The PDK used here is IHP SG13G2 with a modified .lib file: the timing, capacitance and power values were changed, while the .lef, .gds and wire RC files are unchanged. All results below are for the modified .lib, and differ from what the original PDK gives.

## src/rtl/jk_bank_writer.sv

```systemverilog
// jk_bank_writer
// Drives the J/K inputs of an external bank of WIDTH JK flip-flops. A request
// (write a value, or toggle a mask of bits) is turned into one cycle of J/K
// excitation, after which the bank's q feedback is watched until it reaches
// the target value or the check window of TIMEOUT cycles runs out. A single
// cycle response then reports the status and the q value that was observed.
//
// Optional feature macro: JK_DRV_RETRY_EN
//   When defined, the first timeout re-drives the bank once. The second
//   excitation is a plain write toward the stored target, worked out from
//   the q value seen at that moment. rsp_retried flags any response that
//   followed a retry. When not defined, rsp_retried is tied low.
//
// Ports:
//   clk          clock, everything on the rising edge
//   reset        synchronous active-high reset
//   req_valid    request present
//   req_ready    request can be accepted (IDLE only, low during reset)
//   req_op       0 = write req_data, 1 = toggle bits set in req_data
//   req_data     write value or toggle mask
//   q_fb         q outputs of the driven JK bank
//   j, k         registered J/K drive to the bank
//   rsp_valid    one-cycle response pulse
//   rsp_err      timeout status, qualified by rsp_valid
//   rsp_q        q_fb snapshot taken when checking ended, qualified by rsp_valid
//   rsp_retried  a retry happened, qualified by rsp_valid
module jk_bank_writer #(
  parameter int WIDTH   = 4,
  parameter int TIMEOUT = 4
) (
  input  logic             clk,
  input  logic             reset,
  input  logic             req_valid,
  output logic             req_ready,
  input  logic             req_op,
  input  logic [WIDTH-1:0] req_data,
  input  logic [WIDTH-1:0] q_fb,
  output logic [WIDTH-1:0] j,
  output logic [WIDTH-1:0] k,
  output logic             rsp_valid,
  output logic             rsp_err,
  output logic [WIDTH-1:0] rsp_q,
  output logic             rsp_retried
);

  // The timer only has to count 0..TIMEOUT-1, and it never wraps because
  // CHECK leaves as soon as it reaches the last value.
  localparam int TW = (TIMEOUT > 1) ? $clog2(TIMEOUT) : 1;
  localparam logic [TW-1:0] TMAX = TW'(TIMEOUT - 1);

  localparam logic [1:0] ST_IDLE  = 2'd0;
  localparam logic [1:0] ST_DRIVE = 2'd1;
  localparam logic [1:0] ST_CHECK = 2'd2;
  localparam logic [1:0] ST_RESP  = 2'd3;

  logic [1:0]       state_q,     state_d;
  logic [WIDTH-1:0] target_q,    target_d;
  logic [TW-1:0]    timer_q,     timer_d;
  logic [WIDTH-1:0] j_q,         j_d;
  logic [WIDTH-1:0] k_q,         k_d;
  logic             rsp_valid_q, rsp_valid_d;
  logic             rsp_err_q,   rsp_err_d;
  logic [WIDTH-1:0] rsp_q_q,     rsp_q_d;
`ifdef JK_DRV_RETRY_EN
  logic             retried_q,     retried_d;
  logic             rsp_retried_q, rsp_retried_d;
`endif

  assign req_ready = (state_q == ST_IDLE) && !reset;
  assign j         = j_q;
  assign k         = k_q;
  assign rsp_valid = rsp_valid_q;
  assign rsp_err   = rsp_err_q;
  assign rsp_q     = rsp_q_q;
`ifdef JK_DRV_RETRY_EN
  assign rsp_retried = rsp_retried_q;
`else
  assign rsp_retried = 1'b0;
`endif

  // Next-state logic. J/K default to 00 so the bank holds everywhere except
  // the single cycle spent in DRIVE; rsp_valid defaults low so it can only
  // ever be a one-cycle pulse.
  always_comb begin
    state_d     = state_q;
    target_d    = target_q;
    timer_d     = timer_q;
    j_d         = '0;
    k_d         = '0;
    rsp_valid_d = 1'b0;
    rsp_err_d   = rsp_err_q;
    rsp_q_d     = rsp_q_q;
`ifdef JK_DRV_RETRY_EN
    retried_d     = retried_q;
    rsp_retried_d = rsp_retried_q;
`endif

    case (state_q)
      ST_IDLE: begin
        if (req_valid) begin
          state_d = ST_DRIVE;
`ifdef JK_DRV_RETRY_EN
          retried_d = 1'b0;
`endif
          if (req_op) begin
            // Toggle: 11 on every masked bit flips it whatever its value.
            target_d = q_fb ^ req_data;
            j_d      = req_data;
            k_d      = req_data;
          end else begin
            // Write: set bits that must rise, reset bits that must fall,
            // leave bits that are already right at 00.
            target_d = req_data;
            j_d      = req_data & ~q_fb;
            k_d      = ~req_data & q_fb;
          end
        end
      end

      ST_DRIVE: begin
        state_d = ST_CHECK;
        timer_d = '0;
      end

      ST_CHECK: begin
        if (q_fb == target_q) begin
          state_d     = ST_RESP;
          rsp_valid_d = 1'b1;
          rsp_err_d   = 1'b0;
          rsp_q_d     = q_fb;
`ifdef JK_DRV_RETRY_EN
          rsp_retried_d = retried_q;
`endif
        end else if (timer_q == TMAX) begin
`ifdef JK_DRV_RETRY_EN
          if (!retried_q) begin
            // A retry is always a plain write toward the stored target,
            // even for toggle requests, so that it cannot overshoot.
            state_d   = ST_DRIVE;
            retried_d = 1'b1;
            j_d       = target_q & ~q_fb;
            k_d       = ~target_q & q_fb;
          end else begin
            state_d       = ST_RESP;
            rsp_valid_d   = 1'b1;
            rsp_err_d     = 1'b1;
            rsp_q_d       = q_fb;
            rsp_retried_d = 1'b1;
          end
`else
          state_d     = ST_RESP;
          rsp_valid_d = 1'b1;
          rsp_err_d   = 1'b1;
          rsp_q_d     = q_fb;
`endif
        end else begin
          timer_d = timer_q + TW'(1);
        end
      end

      ST_RESP: begin
        state_d = ST_IDLE;
      end

      default: begin
        state_d = ST_IDLE;
      end
    endcase
  end

  // State registers. Reset aborts any request in flight without a response
  // and drops the J/K drive to hold on the same edge.
  always_ff @(posedge clk) begin
    if (reset) begin
      state_q     <= ST_IDLE;
      target_q    <= '0;
      timer_q     <= '0;
      j_q         <= '0;
      k_q         <= '0;
      rsp_valid_q <= 1'b0;
      rsp_err_q   <= 1'b0;
      rsp_q_q     <= '0;
`ifdef JK_DRV_RETRY_EN
      retried_q     <= 1'b0;
      rsp_retried_q <= 1'b0;
`endif
    end else begin
      state_q     <= state_d;
      target_q    <= target_d;
      timer_q     <= timer_d;
      j_q         <= j_d;
      k_q         <= k_d;
      rsp_valid_q <= rsp_valid_d;
      rsp_err_q   <= rsp_err_d;
      rsp_q_q     <= rsp_q_d;
`ifdef JK_DRV_RETRY_EN
      retried_q     <= retried_d;
      rsp_retried_q <= rsp_retried_d;
`endif
    end
  end

endmodule

```

## config.mk

```make
export PLATFORM = ihp-sg13g2
export DESIGN_NAME = jk_bank_writer
export DESIGN_NICKNAME = d
export VERILOG_FILES = /design/src/rtl/jk_bank_writer.sv
export SDC_FILE = /design/constraint.sdc
export NUM_CORES = 1
export LEC_CHECK = 0
export BUFFER_PORTS_ARGS = -buffer_cell sg13g2_buf_2
export CORE_AREA = 20 20 83 86
export DETAILED_ROUTE_END_ITERATION = 10
export DIE_AREA = 0 0 103 106
export LIB_FILES = /design/modified/sg13g2_stdcell_typ_1p20V_25C.lib
export PLACE_DENSITY = 0.75
export REMOVE_ABC_BUFFERS = 1
export SYNTH_ARGS = -nofsm -noshare
export SYNTH_HDL_FRONTEND = slang
export SYNTH_SLANG_ARGS = --single-unit
```

## constraint.sdc

```tcl
create_clock -name clk -period 1.4 [get_ports clk]
set_input_delay 0.28 -clock clk [delete_from_list [all_inputs] [get_ports clk]]
set_output_delay 0.28 -clock clk [all_outputs]
set_load 0.05 [all_outputs]
```

## ihp-sg13g2_excerpts/config.mk

```make
# Some lines of ihp-sg13g2/config.mk
# A value set with ?= is a default, which the design's own settings replace.
export DONT_USE_CELLS += \
sg13g2_lgcp_1 \
sg13g2_sighold \
sg13g2_slgcp_1 \
sg13g2_dfrbp_2
export IO_PLACER_V ?= Metal2
export IO_PLACER_H ?= Metal3
export MIN_ROUTING_LAYER    ?= Metal2
export MAX_ROUTING_LAYER    ?= Metal5
```

## ihp-sg13g2_excerpts/tech.lef

```lef
# Some lines of ihp-sg13g2/lef/sg13g2_tech.lef
LAYER Metal2
  TYPE ROUTING ;
  DIRECTION VERTICAL ;
  PITCH 0.48 ;
  WIDTH 0.20 ;
END Metal2
LAYER Metal3
  TYPE ROUTING ;
  DIRECTION HORIZONTAL ;
  PITCH 0.42 ;
  WIDTH 0.20 ;
END Metal3
LAYER Metal4
  TYPE ROUTING ;
  DIRECTION VERTICAL ;
  PITCH 0.48 ;
  WIDTH 0.20 ;
END Metal4
LAYER Metal5
  TYPE ROUTING ;
  DIRECTION HORIZONTAL ;
  PITCH 0.42 ;
  WIDTH 0.20 ;
END Metal5
# Some lines of ihp-sg13g2/lef/sg13g2_stdcell.lef
SITE CoreSite
  CLASS CORE ;
  SIZE 0.48 BY 3.78 ;
END CoreSite
```

## ihp-sg13g2_excerpts/setRC.tcl

```tcl
# Some lines of ihp-sg13g2/setRC.tcl
# Resistance in kohm and capacitance in pF, per um of wire. Final timing uses extracted values instead.
set_layer_rc -layer Metal2 -resistance 2.53519E-03 -capacitance 1.69121E-04
set_layer_rc -layer Metal3 -resistance 1.54329E-03 -capacitance 1.82832E-04
set_layer_rc -layer Metal4 -resistance 6.31424E-04 -capacitance 1.66454E-04
set_layer_rc -layer Metal5 -resistance 6.84051E-04 -capacitance 8.57431E-05
set_wire_rc -signal -resistance 2.07259E-03 -capacitance 1.73072E-04
set_wire_rc -clock -resistance 2.48603E-03 -capacitance 1.44812E-04
```

## ihp-sg13g2_excerpts/modified/cells.lib

```liberty
/* modified .lib (not the original values) */
/* An excerpt, not the whole library; the values are the modified ones that the flow read. It holds,
   for a selection of cell families, the type with the most total area after synthesis of run 1. It
   also covers part of the worst setup path after synthesis of run 1. Delay tables are given for
   some arcs of that path, cut to the rows and columns near its slews and loads. Further tables are
   examples, with their first few index points only. Other cells, attributes and tables are omitted.
   */
/* /design/modified/sg13g2_stdcell_typ_1p20V_25C.lib (modified) */
library (sg13g2_stdcell_typ_1p20V_25C) {
  delay_model : table_lookup;
  capacitive_load_unit (1,pf);
  leakage_power_unit : "1pW";
  time_unit : "1ns";
  voltage_unit : "1V";
  input_threshold_pct_fall : 50;
  input_threshold_pct_rise : 50;
  nom_voltage : 1.2;
  output_threshold_pct_fall : 50;
  output_threshold_pct_rise : 50;
  slew_lower_threshold_pct_fall : 20;
  slew_lower_threshold_pct_rise : 20;
  slew_upper_threshold_pct_fall : 80;
  slew_upper_threshold_pct_rise : 80;
  power_lut_template (POWER_7x7ds1) {
    variable_1 : input_transition_time;
    variable_2 : total_output_net_capacitance;
  }
  lu_table_template (TIMING_DELAY_7x7ds1) {
    variable_1 : input_net_transition;
    variable_2 : total_output_net_capacitance;
  }
  power_lut_template (passive_POWER_7x1ds1) {
    variable_1 : input_transition_time;
  }
  cell (sg13g2_a21oi_1) {
    area : 9.072;
    cell_leakage_power : 61.8176;
    pin (Y) {
      direction : "output";
      function : "!((A1*A2)+B1)";
      timing () {
        related_pin : "A1";
        timing_sense : negative_unate;
        timing_type : combinational;
        cell_rise (TIMING_DELAY_7x7ds1) {
          index_1 ("0.0186, 0.0966");
          index_2 ("0.001, 0.0234");
          values ( \
            "0.0426883, 0.16262", \
            "0.0661095, 0.192157" \
          );
        }
      }
    }
    pin (A1) {
      direction : "input";
      capacitance : 0.00358656;
      rise_capacitance : 0.00355324;
      fall_capacitance : 0.00361988;
    }
    pin (A2) {
      direction : "input";
      capacitance : 0.00362889;
      rise_capacitance : 0.00368403;
      fall_capacitance : 0.00357376;
    }
    pin (B1) {
      direction : "input";
      capacitance : 0.00342517;
      rise_capacitance : 0.00350907;
      fall_capacitance : 0.00334127;
    }
  }
  cell (sg13g2_and2_1) {
    area : 9.072;
    cell_leakage_power : 63.3006;
    pin (X) {
      direction : "output";
      function : "(A*B)";
      timing () {
        related_pin : "B";
        timing_sense : positive_unate;
        timing_type : combinational;
        cell_rise (TIMING_DELAY_7x7ds1) {
          index_1 ("0.174, 0.3294");
          index_2 ("0.001, 0.0234");
          values ( \
            "0.103202, 0.1627", \
            "0.128742, 0.190359" \
          );
        }
      }
    }
    pin (A) {
      direction : "input";
      capacitance : 0.00239001;
      rise_capacitance : 0.00239171;
      fall_capacitance : 0.0023883;
    }
    pin (B) {
      direction : "input";
      capacitance : 0.00238395;
      rise_capacitance : 0.00243413;
      fall_capacitance : 0.00233378;
    }
  }
  cell (sg13g2_and3_1) {
    area : 12.7008;
    pin (X) {
      direction : "output";
      function : "(A*B*C)";
      timing () {
        related_pin : "B";
        timing_sense : positive_unate;
        timing_type : combinational;
        cell_rise (TIMING_DELAY_7x7ds1) {
          index_1 ("0.0186, 0.0966, 0.174");
          index_2 ("0.001, 0.0234");
          values ( \
            "0.083248, 0.14664", \
            "0.109016, 0.173014", \
            "0.128147, 0.193544" \
          );
        }
      }
    }
    pin (A) {
      direction : "input";
      capacitance : 0.00238358;
      rise_capacitance : 0.00237688;
      fall_capacitance : 0.00239026;
    }
    pin (B) {
      direction : "input";
      capacitance : 0.00236355;
      rise_capacitance : 0.00240314;
      fall_capacitance : 0.00232395;
    }
    pin (C) {
      direction : "input";
      capacitance : 0.00237113;
      rise_capacitance : 0.00242201;
      fall_capacitance : 0.00232025;
    }
  }
  cell (sg13g2_buf_2) {
    area : 9.072;
    pin (X) {
      direction : "output";
      function : "A";
      timing () {
        related_pin : "A";
        timing_sense : positive_unate;
        timing_type : combinational;
        cell_fall (TIMING_DELAY_7x7ds1) {
          index_1 ("0.0186, 0.0966, 0.174");
          index_2 ("0.001, 0.0468");
          values ( \
            "0.0384601, 0.0772178", \
            "0.0613171, 0.100894", \
            "0.0763447, 0.117121" \
          );
        }
      }
    }
    pin (A) {
      direction : "input";
      capacitance : 0.00324788;
      rise_capacitance : 0.00330212;
      fall_capacitance : 0.00319364;
    }
  }
  cell (sg13g2_buf_4) {
    area : 14.5152;
    cell_leakage_power : 145.062;
    pin (X) {
      direction : "output";
      function : "A";
    }
    pin (A) {
      direction : "input";
      capacitance : 0.00459067;
      rise_capacitance : 0.00478541;
      fall_capacitance : 0.00439594;
    }
  }
  cell (sg13g2_dfrbpq_1) {
    area : 48.9888;
    cell_leakage_power : 280.784;
    pin (Q) {
      direction : "output";
      function : "IQ";
      timing () {
        related_pin : "CLK";
        timing_sense : non_unate;
        timing_type : rising_edge;
        cell_rise (TIMING_DELAY_7x7ds1) {
          index_1 ("0.0186, 0.0966, 0.174");
          index_2 ("0.001, 0.0234");
          values ( \
            "0.142244, 0.201616", \
            "0.176434, 0.236329", \
            "0.199792, 0.259578" \
          );
        }
      }
    }
    pin (CLK) {
      direction : "input";
      capacitance : 0.00252041;
      rise_capacitance : 0.00270211;
      fall_capacitance : 0.00230842;
      internal_power () {
        rise_power (passive_POWER_7x1ds1) {
          index_1 ("0.0186, 0.0966, 0.174");
          values ( \
            "0.00695948, 0.00671611, 0.00673275" \
          );
        }
      }
    }
    pin (D) {
      direction : "input";
      capacitance : 0.00129185;
      rise_capacitance : 0.00128267;
      fall_capacitance : 0.00130105;
    }
    pin (RESET_B) {
      direction : "input";
      capacitance : 0.00462886;
      rise_capacitance : 0.0046379;
      fall_capacitance : 0.00462133;
    }
    ff (IQ,IQN) {
      clear : "RESET_B'";
      clocked_on : "CLK";
      next_state : "D";
    }
  }
  cell (sg13g2_inv_1) {
    area : 5.4432;
    cell_leakage_power : 28.3514;
    pin (Y) {
      direction : "output";
      function : "!(A)";
      timing () {
        related_pin : "A";
        timing_sense : negative_unate;
        timing_type : combinational;
        cell_rise (TIMING_DELAY_7x7ds1) {
          index_1 ("0.0186, 0.0966, 0.174");
          index_2 ("0.001, 0.0234, 0.039");
          values ( \
            "0.0102824, 0.0424484, 0.0640685", \
            "0.0199167, 0.0636895, 0.086171", \
            "0.0247296, 0.080515, 0.105619" \
          );
        }
      }
    }
    pin (A) {
      direction : "input";
      capacitance : 0.00372769;
      rise_capacitance : 0.00379496;
      fall_capacitance : 0.00366042;
    }
  }
  cell (sg13g2_nand2_1) {
    area : 7.2576;
    cell_leakage_power : 34.9356;
    pin (Y) {
      direction : "output";
      function : "!(A*B)";
      timing () {
        related_pin : "A";
        timing_sense : negative_unate;
        timing_type : combinational;
        cell_rise (TIMING_DELAY_7x7ds1) {
          index_1 ("0.0186, 0.0966, 0.174");
          index_2 ("0.001, 0.0234, 0.039");
          values ( \
            "0.016357, 0.0625394, 0.0936691", \
            "0.031468, 0.0932494, 0.12549", \
            "0.0390091, 0.117582, 0.153672" \
          );
        }
      }
    }
    pin (A) {
      direction : "input";
      capacitance : 0.00386715;
      rise_capacitance : 0.00392304;
      fall_capacitance : 0.00381125;
    }
    pin (B) {
      direction : "input";
      capacitance : 0.00399068;
      rise_capacitance : 0.00414868;
      fall_capacitance : 0.00383267;
    }
  }
  cell (sg13g2_nor2_1) {
    area : 7.2576;
    cell_leakage_power : 40.6325;
    pin (Y) {
      direction : "output";
      function : "!(A+B)";
      internal_power () {
        related_pin : "B";
        rise_power (POWER_7x7ds1) {
          index_1 ("0.0186, 0.0966");
          index_2 ("0.001, 0.0234, 0.039");
          values ( \
            "0.00126675, 0.00150368, 0.0015051", \
            "0.00121944, 0.00136004, 0.00138018" \
          );
        }
      }
    }
    pin (A) {
      direction : "input";
      capacitance : 0.00328393;
      rise_capacitance : 0.00325315;
      fall_capacitance : 0.00331471;
    }
    pin (B) {
      direction : "input";
      capacitance : 0.00315258;
      rise_capacitance : 0.00323219;
      fall_capacitance : 0.00307297;
    }
  }
  cell (sg13g2_nor3_2) {
    area : 16.3296;
    pin (Y) {
      direction : "output";
      function : "!(A+B+C)";
      timing () {
        related_pin : "C";
        timing_sense : negative_unate;
        timing_type : combinational;
        cell_rise (TIMING_DELAY_7x7ds1) {
          index_1 ("0.0186, 0.0966");
          index_2 ("0.001, 0.0468, 0.078, 0.1296");
          values ( \
            "0.0361124, 0.19775, 0.304792, 0.481698", \
            "0.0542314, 0.220614, 0.328215, 0.505747" \
          );
        }
      }
    }
    pin (A) {
      direction : "input";
      capacitance : 0.00622047;
      rise_capacitance : 0.00614942;
      fall_capacitance : 0.00629151;
    }
    pin (B) {
      direction : "input";
      capacitance : 0.00621194;
      rise_capacitance : 0.00621016;
      fall_capacitance : 0.00621372;
    }
    pin (C) {
      direction : "input";
      capacitance : 0.0060176;
      rise_capacitance : 0.0062026;
      fall_capacitance : 0.00583258;
    }
  }
  cell (sg13g2_o21ai_1) {
    area : 9.072;
    cell_leakage_power : 88.648;
    pin (Y) {
      direction : "output";
      function : "!((A1+A2)*B1)";
      timing () {
        related_pin : "A1";
        timing_sense : negative_unate;
        timing_type : combinational;
        cell_rise (TIMING_DELAY_7x7ds1) {
          index_1 ("0.0186, 0.0966, 0.174");
          index_2 ("0.001, 0.0234");
          values ( \
            "0.062831, 0.210209", \
            "0.0896274, 0.24067", \
            "0.107051, 0.266739" \
          );
        }
      }
    }
    pin (A1) {
      direction : "input";
      capacitance : 0.00421444;
      rise_capacitance : 0.00433023;
      fall_capacitance : 0.00409865;
    }
    pin (A2) {
      direction : "input";
      capacitance : 0.00417575;
      rise_capacitance : 0.00440942;
      fall_capacitance : 0.00394207;
    }
    pin (B1) {
      direction : "input";
      capacitance : 0.00401204;
      rise_capacitance : 0.00412453;
      fall_capacitance : 0.00389955;
    }
  }
  cell (sg13g2_tiehi) {
    area : 7.2576;
    cell_leakage_power : 41.8076;
    pin (L_HI) {
      direction : "output";
      function : "1";
    }
  }
  cell (sg13g2_xnor2_1) {
    area : 14.5152;
    cell_leakage_power : 77.9068;
    pin (Y) {
      direction : "output";
      function : "!(A^B)";
      timing () {
        related_pin : "A";
        timing_sense : non_unate;
        timing_type : combinational;
        cell_rise (TIMING_DELAY_7x7ds1) {
          index_1 ("0.0186, 0.0966");
          index_2 ("0.001, 0.0234");
          values ( \
            "0.0342695, 0.117441", \
            "0.0516208, 0.137707" \
          );
        }
      }
      internal_power () {
        related_pin : "B";
        rise_power (POWER_7x7ds1) {
          index_1 ("0.0186, 0.0966");
          index_2 ("0.001, 0.0234");
          values ( \
            "0.0046137, 0.00459453", \
            "0.00441813, 0.00450957" \
          );
        }
      }
    }
    pin (A) {
      direction : "input";
      capacitance : 0.00736454;
      rise_capacitance : 0.00740802;
      fall_capacitance : 0.00732107;
    }
    pin (B) {
      direction : "input";
      capacitance : 0.00666569;
      rise_capacitance : 0.00669359;
      fall_capacitance : 0.00663778;
    }
  }
}
```

(results with the modified .lib)
* Cells and area after synthesis of run 1, for the excerpt's cell types
** Cells by type
- dfrbpq_1 :: number 22, total area 1077.8 µm²
- nor2_1 :: number 22, total area 159.7 µm²
- xnor2_1 :: number 8, total area 116.1 µm²
- a21oi_1 :: number 7, total area 63.5 µm²
- and2_1 :: number 7, total area 63.5 µm²
- nand2_1 :: number 8, total area 58.1 µm²
- and3_1 :: number 4, total area 50.8 µm²
- o21ai_1 :: number 5, total area 45.4 µm²
- buf_4 :: number 3, total area 43.5 µm²
- nor3_2 :: number 1, total area 16.3 µm²
- buf_2 :: number 1, total area 9.1 µm²
- tiehi :: number 1, total area 7.3 µm²
- inv_1 :: number 1, total area 5.4 µm²
- types not in the excerpt (14) :: number 34, total area 348.2 µm²
- total :: number 124, total area 2064.6 µm²

* Cell delays on the worst setup path before layout of run 1
No wires, ideal clock.
** Start of the path
- Kind :: input-to-reg
- Arrival at the input port :: 0.2800 ns
** Arcs
- buf_2 :: pins A to X, edges fall to fall, slew at the input 0.0000 ns, fanout 10, load capacitance 0.0328 pF, cell delay 0.0598 ns, output arrival 0.3398 ns
- nor3_2 :: pins C to Y, edges fall to rise, slew at the input 0.0387 ns, fanout 3, load capacitance 0.0566 pF, cell delay 0.2372 ns, output arrival 0.5770 ns
- and2_1 :: pins B to X, edges rise to rise, slew at the input 0.2971 ns, fanout 4, load capacitance 0.0096 pF, cell delay 0.1470 ns, output arrival 0.7240 ns
- and3_1 :: pins B to X, edges rise to rise, slew at the input 0.0486 ns, fanout 1, load capacitance 0.0013 pF, cell delay 0.0940 ns, output arrival 0.8180 ns
** End of the path
- Arrival time :: 0.8180 ns
- Required time :: 1.2942 ns
- Setup slack :: 0.4763 ns

(results with the modified .lib)
==> results.txt, run 1 <==
Maxcap violations: 0
Final worst path period share: 63.0%
Leading area contributor after synthesis: dfrbpq_1
Post-DR vias/cell: 5.39
First-pass GRT wire length: 5800 um
Final Max Slew Viols: 0
Synth cell types: 27
Detailed Route WL: 3730 um
Final Hold Viols: 0
Worst skew pair latency: 0.12 ns
Worst EP arrival: 0.88 ns
Top Ports: 28
Postcts setup bufs: 0
Clock slew at reported path FFs: 0.04 ns
PortBufs: 26
Pwr Density: 389 nW/um^2
Metal3 wire len: 1500 um
Switch share: 27.5%
ANT cells: 0
Hold_buf cts: 0
Initial DRC count: 62
Routed wl Metal4: 73 um
Post-synth top area share: 52.2%
Setup crit start kind: input pin
Sequential element share of the synthesized area: 52.2%
# setup viols final: 0
Max layer used: Metal4
Die Span X: 103 um
Post_cts resized: 0
RSZ-0062 raised after global routing: false
CTS tree: built
Sw power: 265 uW
Final min period: 0.883 ns
Core Area: 3770 um^2
Post-route ant nets: 0
R2r setup slk: 0.54 ns
Internal power: 698 uW
Detailed Place HPWL: 3060 um
Die Footprint: 10,900 um^2
Final Hold Slack: 0.276 ns
Detailed-route wire length per cell: 21.2 um
# nets final: 188
Root Driver: buf_2
Total number of vias: 949
Top FF cell, synth: dfrbpq_1
Worst Tran Pin Value: 0.165 ns
Synth top area cells: dfrbpq_1, nor2_1, xnor2_1, a21oi_1, and2_1
Antenna violations before repair: 0
Starting Density: 54.7%
Remaining DRCs: 0
Avg Inst Size Synth: 16.7 um^2
Max-fanout violation count: 0
Inserted Clock Buffers: 5
Critical path type: in2reg
Rel. slew slack: 93.4%
Total global-route track usage: 4.99%
GRT overflow: 0
CTS Sinks: 22
Tap cell count: 0
Combinational share of power: 18.4%
YS warnings: 1
Die Y: 106 um
Netlist Area Pre-Place: 2060 um^2
FP Rows: 16
Largest net degree at the start of global routing: 9
Gpl congestion: 0.486
Worst R2R Path Depth: 5
Commonest cells post-synth: dfrbpq_1, nor2_1, nand2_1, xnor2_1
Syn Inst Count: 124
Worst VDD drop: 3930 uV
Yosys reg bits: 22
Hold Crit Class: reg2reg
Number of global-route vias before repair: 941
Leak: 0.0594 uW
Sequential share of power: 60.7%
Critical path origin: q_fb[3]
CP endpoint: rsp_q[2]
Share of layout cells above drive strength 1: 19.9%
Length of routed wiring on Metal2: 2150 um
Clk network pwr share: 20.8%
FMAX: 1130 MHz
Status: complete, no violations
CP Capture Type: flip-flop
# H-tree levels: 2
Worst r2r src: target_q[2]
Detailed Routing Iterations Pass 1: 4
Reg-to-reg endpoint: rsp_q[2]
Setup Skew: 0.00783 ns
Clk buf depth: 2
Crit path max fanout: 6
Setup_tns: 0 ns
Worst Path Required: 1.40 ns
Area grow syn2layout: 19.9%
## sequential cells by signal, indices dropped and copies added (netlist names)
signal,count
j,4
k,4
rsp_err,1
rsp_q,4
rsp_valid,1
state_q,2
target_q,4
timer_q,2
## per-stage QoR
| step | utilization (%) | setup slack, ns | instances | total power [uW] | instance area [um^2] |
|---|---|---|---|---|---|
| CTS | 65.6 | 0.512 | 176 | 970 | 2470 |
| detailed placement | 64.0 | 0.388 | 169 | 767 | 2410 |
| finish | 65.6 | 0.517 | 176 | 963 | 2470 |
| global placement | 64.0 | 0.421 | 169 | 760 | 2410 |
| global route | 65.6 | 0.456 | 176 | 1020 | 2470 |
| floorplan | - | 0.494 | 138 | 701 | 2140 |
## critical path, cell delays in order
cell and delay (ns):
buf_2 0.05, xnor2_1 0.06, nand4_1 0.16, buf_1 0.10, and2_1 0.12, o21ai_1 0.10
## kinds of logic after synthesis
group | count (synthesis) | synth area share (%)
AOI/OAI and AO/OA | 17 | 8.08
other | 2 | 0.703
buffers and inverters | 8 | 3.87
xor gates and xnor gates | 8 | 5.62
and+or+nand+nor | 67 | 29.5
DFF | 22 | 52.2
## power by group through the flow
stage | clock network, uW | registers (uW) | logic (uW)
after floorplan | 0 | 618 | 83.7
after global placement | 0 | 589 | 171
after detailed placement | 0 | 591 | 176
after CTS | 208 | 585 | 177
after global routing | 235 | 587 | 195
final | 201 | 585 | 178
## metal layers
metal / GRT usage [%] / vias up
Metal4: 0 / 0
Metal3: 7.11 / 20
Metal5: 0 / -
Metal2: 13.9 / 420
Metal1: - / 509
## placed cells by master (no fill, tap or decap), types with 5 or more instances in the layout
master	Yosys	final
xnor2_1	8	8
buf_2	1	31
o21ai_1	5	5
nor2_1	22	22
nand2_1	8	8
nand2b_1	5	5
dfrbpq_1	22	22
a21oi_1	7	7
tiehi	1	22
buf_1	3	7
nor3_1	6	6
and2_1	7	7
## how the worst min path moves through the flow
stage | from | end | slack (ns) | depth (start not counted)
final | rsp_err | rsp_err | 0.28 | 2
after global routing | req_data[2] | j[2] | 0.28 | 2
after CTS | rsp_err | rsp_err | 0.27 | 2
after detailed placement | rsp_err | rsp_err | 0.26 | 2
after global placement | rsp_err | rsp_err | 0.26 | 2
after floorplan | timer_q[1] | timer_q[1] | 0.25 | 2
## cell type report
cell class | count | area [um^2]
flip-flops and latches | 22 | 1080
repair buffers | 31 | 272
clock buffers | 7 | 59.9
tie cells | 23 | 167
inverters | 1 | 5.44
multi-input cells | 92 | 893
fillers | 198 | 1300
No activity file was read; power rests on OpenSTA's default activity.
==> run 2, diff against run 1 <==
CORE_AREA = not set   (was 20 20 83 86)
CORE_MARGIN = 20   (was not set)
CORE_UTILIZATION = 48   (was not set)
DIE_AREA = not set   (was 0 0 103 106)
PLACE_DENSITY = 0.72   (was 0.75)
clock period = 0.8 ns   (was 1.4 ns; I/O delays follow)
(results with the modified .lib)
==> run 2 against run 1 <==
Compared with the run above:
- non-clock buffer count increased by 8
- die area increased by 2.1%
- clock skew about the same
- sequential power is 74% higher
- power rose by 77%
- flip-flop and latch count unchanged
- combinational power grew 81%
- sequential share of layout area is 1.1 points lower
- design area up 2.9%
- critical path depth shrank 1
==> results.txt, run 2 (synthesized netlist as in run 1, its figures left out) <==
Clk network pwr share: 21.2%
Most frequent cells in the layout: buf_2, nor2_1, tiehi
FP Rows: 16
GRT overflow: 0
Length of routed wiring on Metal2: 2090 um
Worst EP arrival: 0.74 ns
Multi-input gate area: 894 um^2
Final min period: 0.738 ns
Critical path's slowest cell: dfrbpq_1
Largest stage delay, worst path: 0.19 ns
CTS tree: built
Largest net degree at the start of global routing: 9
ANT cells: 0
Sw power: 476 uW
Switch share: 27.8%
Clk buf depth: 2
Die Footprint: 11,100 um^2
Die Y: 106 um
Detailed Place HPWL: 3020 um
Maxcap violations: 0
Post-DR vias/cell: 5.17
CP Cell Sequence: xnor2_1 -> nand4_1 -> buf_2 -> a22oi_1 -> o21ai_1
Clock slew at reported path FFs: 0.05 ns
First-pass GRT wire length: 6140 um
Core Area: 3950 um^2
Routed wl Metal4: 141 um
# setup viols final: 0
Worst Tran Pin Value: 0.119 ns
Max-fanout violation count: 0
Root Driver: buf_2
Starting Density: 52.3%
Hold Crit Class: in2reg
Gpl congestion: 0.473
Final worst path period share: 92.2%
Combinational share of power: 18.9%
Setup crit start kind: flip-flop
Critical path type: reg2reg
Post-route ant nets: 0
Die Span X: 106 um
Area grow syn2layout: 23.4%
PortBufs: 26
# nets final: 196
Total number of vias: 952
Setup Skew: 0.00763 ns
Setup_tns: 0 ns
Antenna violations before repair: 0
Total global-route track usage: 5.15%
Detailed Routing Iterations Pass 1: 4
Internal power: 1230 uW
Pwr Total: 1710 uW
Detailed-route wire length per cell: 20.8 um
CP Capture Type: flip-flop
Initial DRC count: 33
Detailed Route WL: 3830 um
CP delay by family, top: flip-flops
Hold_buf cts: 0
FF/Latch Area: 1080 um^2
Most common cell after layout, fill and taps aside: buf_2
Leak: 0.0628 uW
# H-tree levels: 2
Final Max Slew Viols: 0
Remaining DRCs: 0
Final Hold Viols: 0
Pwr Density: 671 nW/um^2
Share of layout cells above drive strength 1: 21.7%
Status: complete, no violations
Number of global-route vias before repair: 973
FMAX: 1360 MHz
Metal3 wire len: 1590 um
Inserted Clock Buffers: 5
Worst VDD drop: 5880 uV
Worst Path Required: 0.81 ns
Sequential share of power: 59.9%
Worst skew pair latency: 0.12 ns
CTS Sinks: 22
Rel. slew slack: 95.3%
# fillers: 221
Crit path max fanout: 7
Top Ports: 28
Tap cell count: 0
Worst Path Buf+Inv: 1
-- run 2: cell count changes in the layout (fill, tap and decap cells not counted), sizes merged --
| cell | before | now |
|---|---|---|
| buf | 38 | 46 |
-- run 2: cell type report --
cell class	count	share of cell area [%]
inverters	1	0.214
clock buffers	7	2.35
flip-flops and latches	22	42.5
multi-input cells	92	35.1
tie cells	23	6.55
repair buffers	39	13.3
-- run 2: power groups by stage --
stage                     registers [uW]  clock network (uW)  logic [uW]
after floorplan                     1080                   0         146
after global placement              1030                   0         304
after detailed placement            1030                   0         310
after CTS                           1020                 374         311
after global routing                1030                 417         358
final                               1020                 362         323
-- run 2: final timing paths --
kind	startpoint	slack [ns]	cells after the start	end
hold / removal	req_data[2]	0.17	2	j[2]
hold reg to reg	target_q[1]	0.28	2	target_q[1]
setup / recovery	target_q[0]	0.06	5	rsp_q[0]
setup reg to reg	target_q[0]	0.06	5	rsp_q[0]
-- run 2: what timing repair did --
| item | 4_1_cts | 5_1_grt |
|---|---|---|
| endpoints found under the setup margin | 0 | 5 |
| setup buffers | 0 | 7 |
| resized for setup | 0 | 4 |
-- run 2: per-stage QoR --
step / setup WS (ns) / instances / util (%) / hold slack (ns) / instance area, um^2
finish: 0.0625 / 184 / 64.5 / 0.166 / 2550
global route: -0.00343 / 184 / 64.5 / 0.156 / 2550
CTS: 0.0339 / 177 / 63.1 / 0.163 / 2490
detailed placement: 0.0190 / 170 / 61.5 / 0.276 / 2430
global placement: 0.0329 / 170 / 61.5 / 0.258 / 2430
floorplan: -0.0285 / 138 / - / 0.207 / 2140
-- run 2: metal layers --
metal,track usage (%),vias up,share of wire (%)
Metal5,0,-,0
Metal4,0,0,3.7
Metal3,7.60,29,42
Metal2,13.8,399,55
Metal1,-,524,-
==> run 3, diff against run 2 <==
CORE_UTILIZATION = 45   (was 48)
PLACE_DENSITY = 0.68   (was 0.72)
(results with the modified .lib)
==> run 3 against run 2 <==
Compared with the run above:
- routed wire length decreased by 6.1%
- maximum frequency decreased by 2.0%
- die area increased by 4.1%
- clock power decreased by 4%
- first-iteration DRC count increased by 15%
- clock skew decreased by 0.0013 ns
- sequential share of layout area increased by 0.16 points
- register-to-register slack about the same
- non-clock buffer count decreased by 1
- count of clock-buffer cells in the layout unchanged
- design area decreased by 0.71%
==> results.txt, run 3 (synthesized netlist as in run 1, its figures left out) <==
ANT cells: 0
PortBufs: 26
Routed wl Metal4: 55 um
FMAX: 1330 MHz
Post-place setup slack: 0.0000279 ns
Top Ports: 28
Post-route ant nets: 0
Rel. slew slack: 94.0%
# nets final: 195
Hold Crit Start: req_data[2]
GRT overflow: 0
Die Y: 108 um
Gpl congestion: 0.488
Hold Crit Class: in2reg
Max-fanout violation count: 0
FP Rows: 17
Worst Path Required: 0.64 ns
Reg-to-reg endpoint: rsp_q[1]
Area grow syn2layout: 22.5%
Crit path max fanout: 7
Antenna violations before repair: 0
Worst R2R Path Depth: 5
Setup crit start kind: flip-flop
CP Capture Type: output port
Status: complete, no violations
Most common cell after layout, fill and taps aside: buf_2
Total global-route track usage: 4.54%
Total number of vias: 950
Final Hold Viols: 0
Die Footprint: 11,600 um^2
Number of global-route vias before repair: 950
# H-tree levels: 2
Inserted Clock Buffers: 5
Critical path type: reg2out
Pwr Density: 668 nW/um^2
Worst VDD drop: 3950 uV
Detailed-route wire length per cell: 19.6 um
Worst r2r src: target_q[1]
Die Span X: 108 um
# setup viols final: 0
Worst Tran Pin Value: 0.149 ns
Final Hold Slack: 0.183 ns
Most frequent cells in the layout: buf_2, nor2_1, dfrbpq_1, tiehi, buf_1
Clk buf depth: 2
Remaining DRCs: 0
WHS Endpoint: j[2]
Detailed Route WL: 3600 um
Largest net degree at the start of global routing: 9
Final min period: 0.752 ns
Pwr Total: 1690 uW
CTS Sinks: 22
Starting Density: 47.8%
Min-Delay Path Depth: 2
R2r setup slk: 0.05 ns
Hold_buf cts: 0
Max layer used: Metal5
Post-DR vias/cell: 5.19
Metal3 wire len: 1520 um
Tap cell count: 0
Detailed Routing Iterations Pass 1: 4
Final setup margin: 0.0478 ns
First-pass GRT wire length: 5610 um
Root Driver: buf_2
Share of layout cells above drive strength 1: 20.2%
Detailed Place HPWL: 2930 um
Worst skew pair latency: 0.12 ns
Leak: 0.0803 uW
Final Max Slew Viols: 0
Setup Skew: 0.00628 ns
Initial DRC count: 38
Core Area: 4320 um^2
Setup_tns: 0 ns
Final worst path period share: 94.0%
Worst EP arrival: 0.59 ns
Clock slew at reported path FFs: 0.04 ns
CTS tree: built
Length of routed wiring on Metal2: 2020 um
Maxcap violations: 0
# fillers: 251
[run 3: cell types whose count changed in the layout (fill, tap and decap cells not counted), sizes merged]
| cell | change |
|---|---|
| buf | -1 |
[run 3: cell type report]
cell class	instances	area, um^2	share of cell area [%]
flip-flops and latches	22	1080	42.6
multi-input cells	92	894	35.4
repair buffers	38	325	12.8
clock buffers	7	59.9	2.37
inverters	1	5.44	0.215
tie cells	23	167	6.60
[run 3: report_power, final]
| group | total (uW) | internal [uW] | switching [uW] |
|---|---|---|---|
| Combinational | 317 | 101 | 215 |
| Sequential | 1020 | 992 | 32.1 |
| Clock | 348 | 135 | 213 |
[run 3: stage by stage]
stage | instances | instance area [um^2] | utilization, %
3_5_place_dp | 175 | 2460 | 56.9
3_3_place_gp | 175 | 2460 | 56.9
6_report | 183 | 2530 | 58.6
4_1_cts | 182 | 2520 | 58.3
2_1_floorplan | 138 | 2140 | -
5_1_grt | 183 | 2530 | 58.6
[run 3: routing by layer]
metal / GRT usage [%] / up-vias
Metal1: - / 527
Metal2: 11.7 / 410
Metal3: 7.03 / 11
Metal4: 0 / 2
Metal5: 0 / -
[run 3: what timing repair did]
action                     CTS  global route
setup endpoints to repair    0             8
setup buffers                0             1
gates resized for setup      0             1
[run 3: how the worst max path moves through the flow]
stage	startpoint	endpoint	slack [ns]	depth (start not counted)
finish	state_q[0]	req_ready	0.05	2
global route	target_q[1]	rsp_q[2]	-0.01	5
CTS	target_q[3]	rsp_q[3]	0.004	4
detailed placement	q_fb[3]	rsp_q[2]	0.00003	5
global placement	q_fb[3]	rsp_q[2]	0.03	5
floorplan	state_q[1]	j[0]	-0.03	3
[run 3: worst max-delay path: stages, from the launching register on]
cell and delay (ns):
dfrbpq_1 0.23, nor3_2 0.13, buf_2 0.11
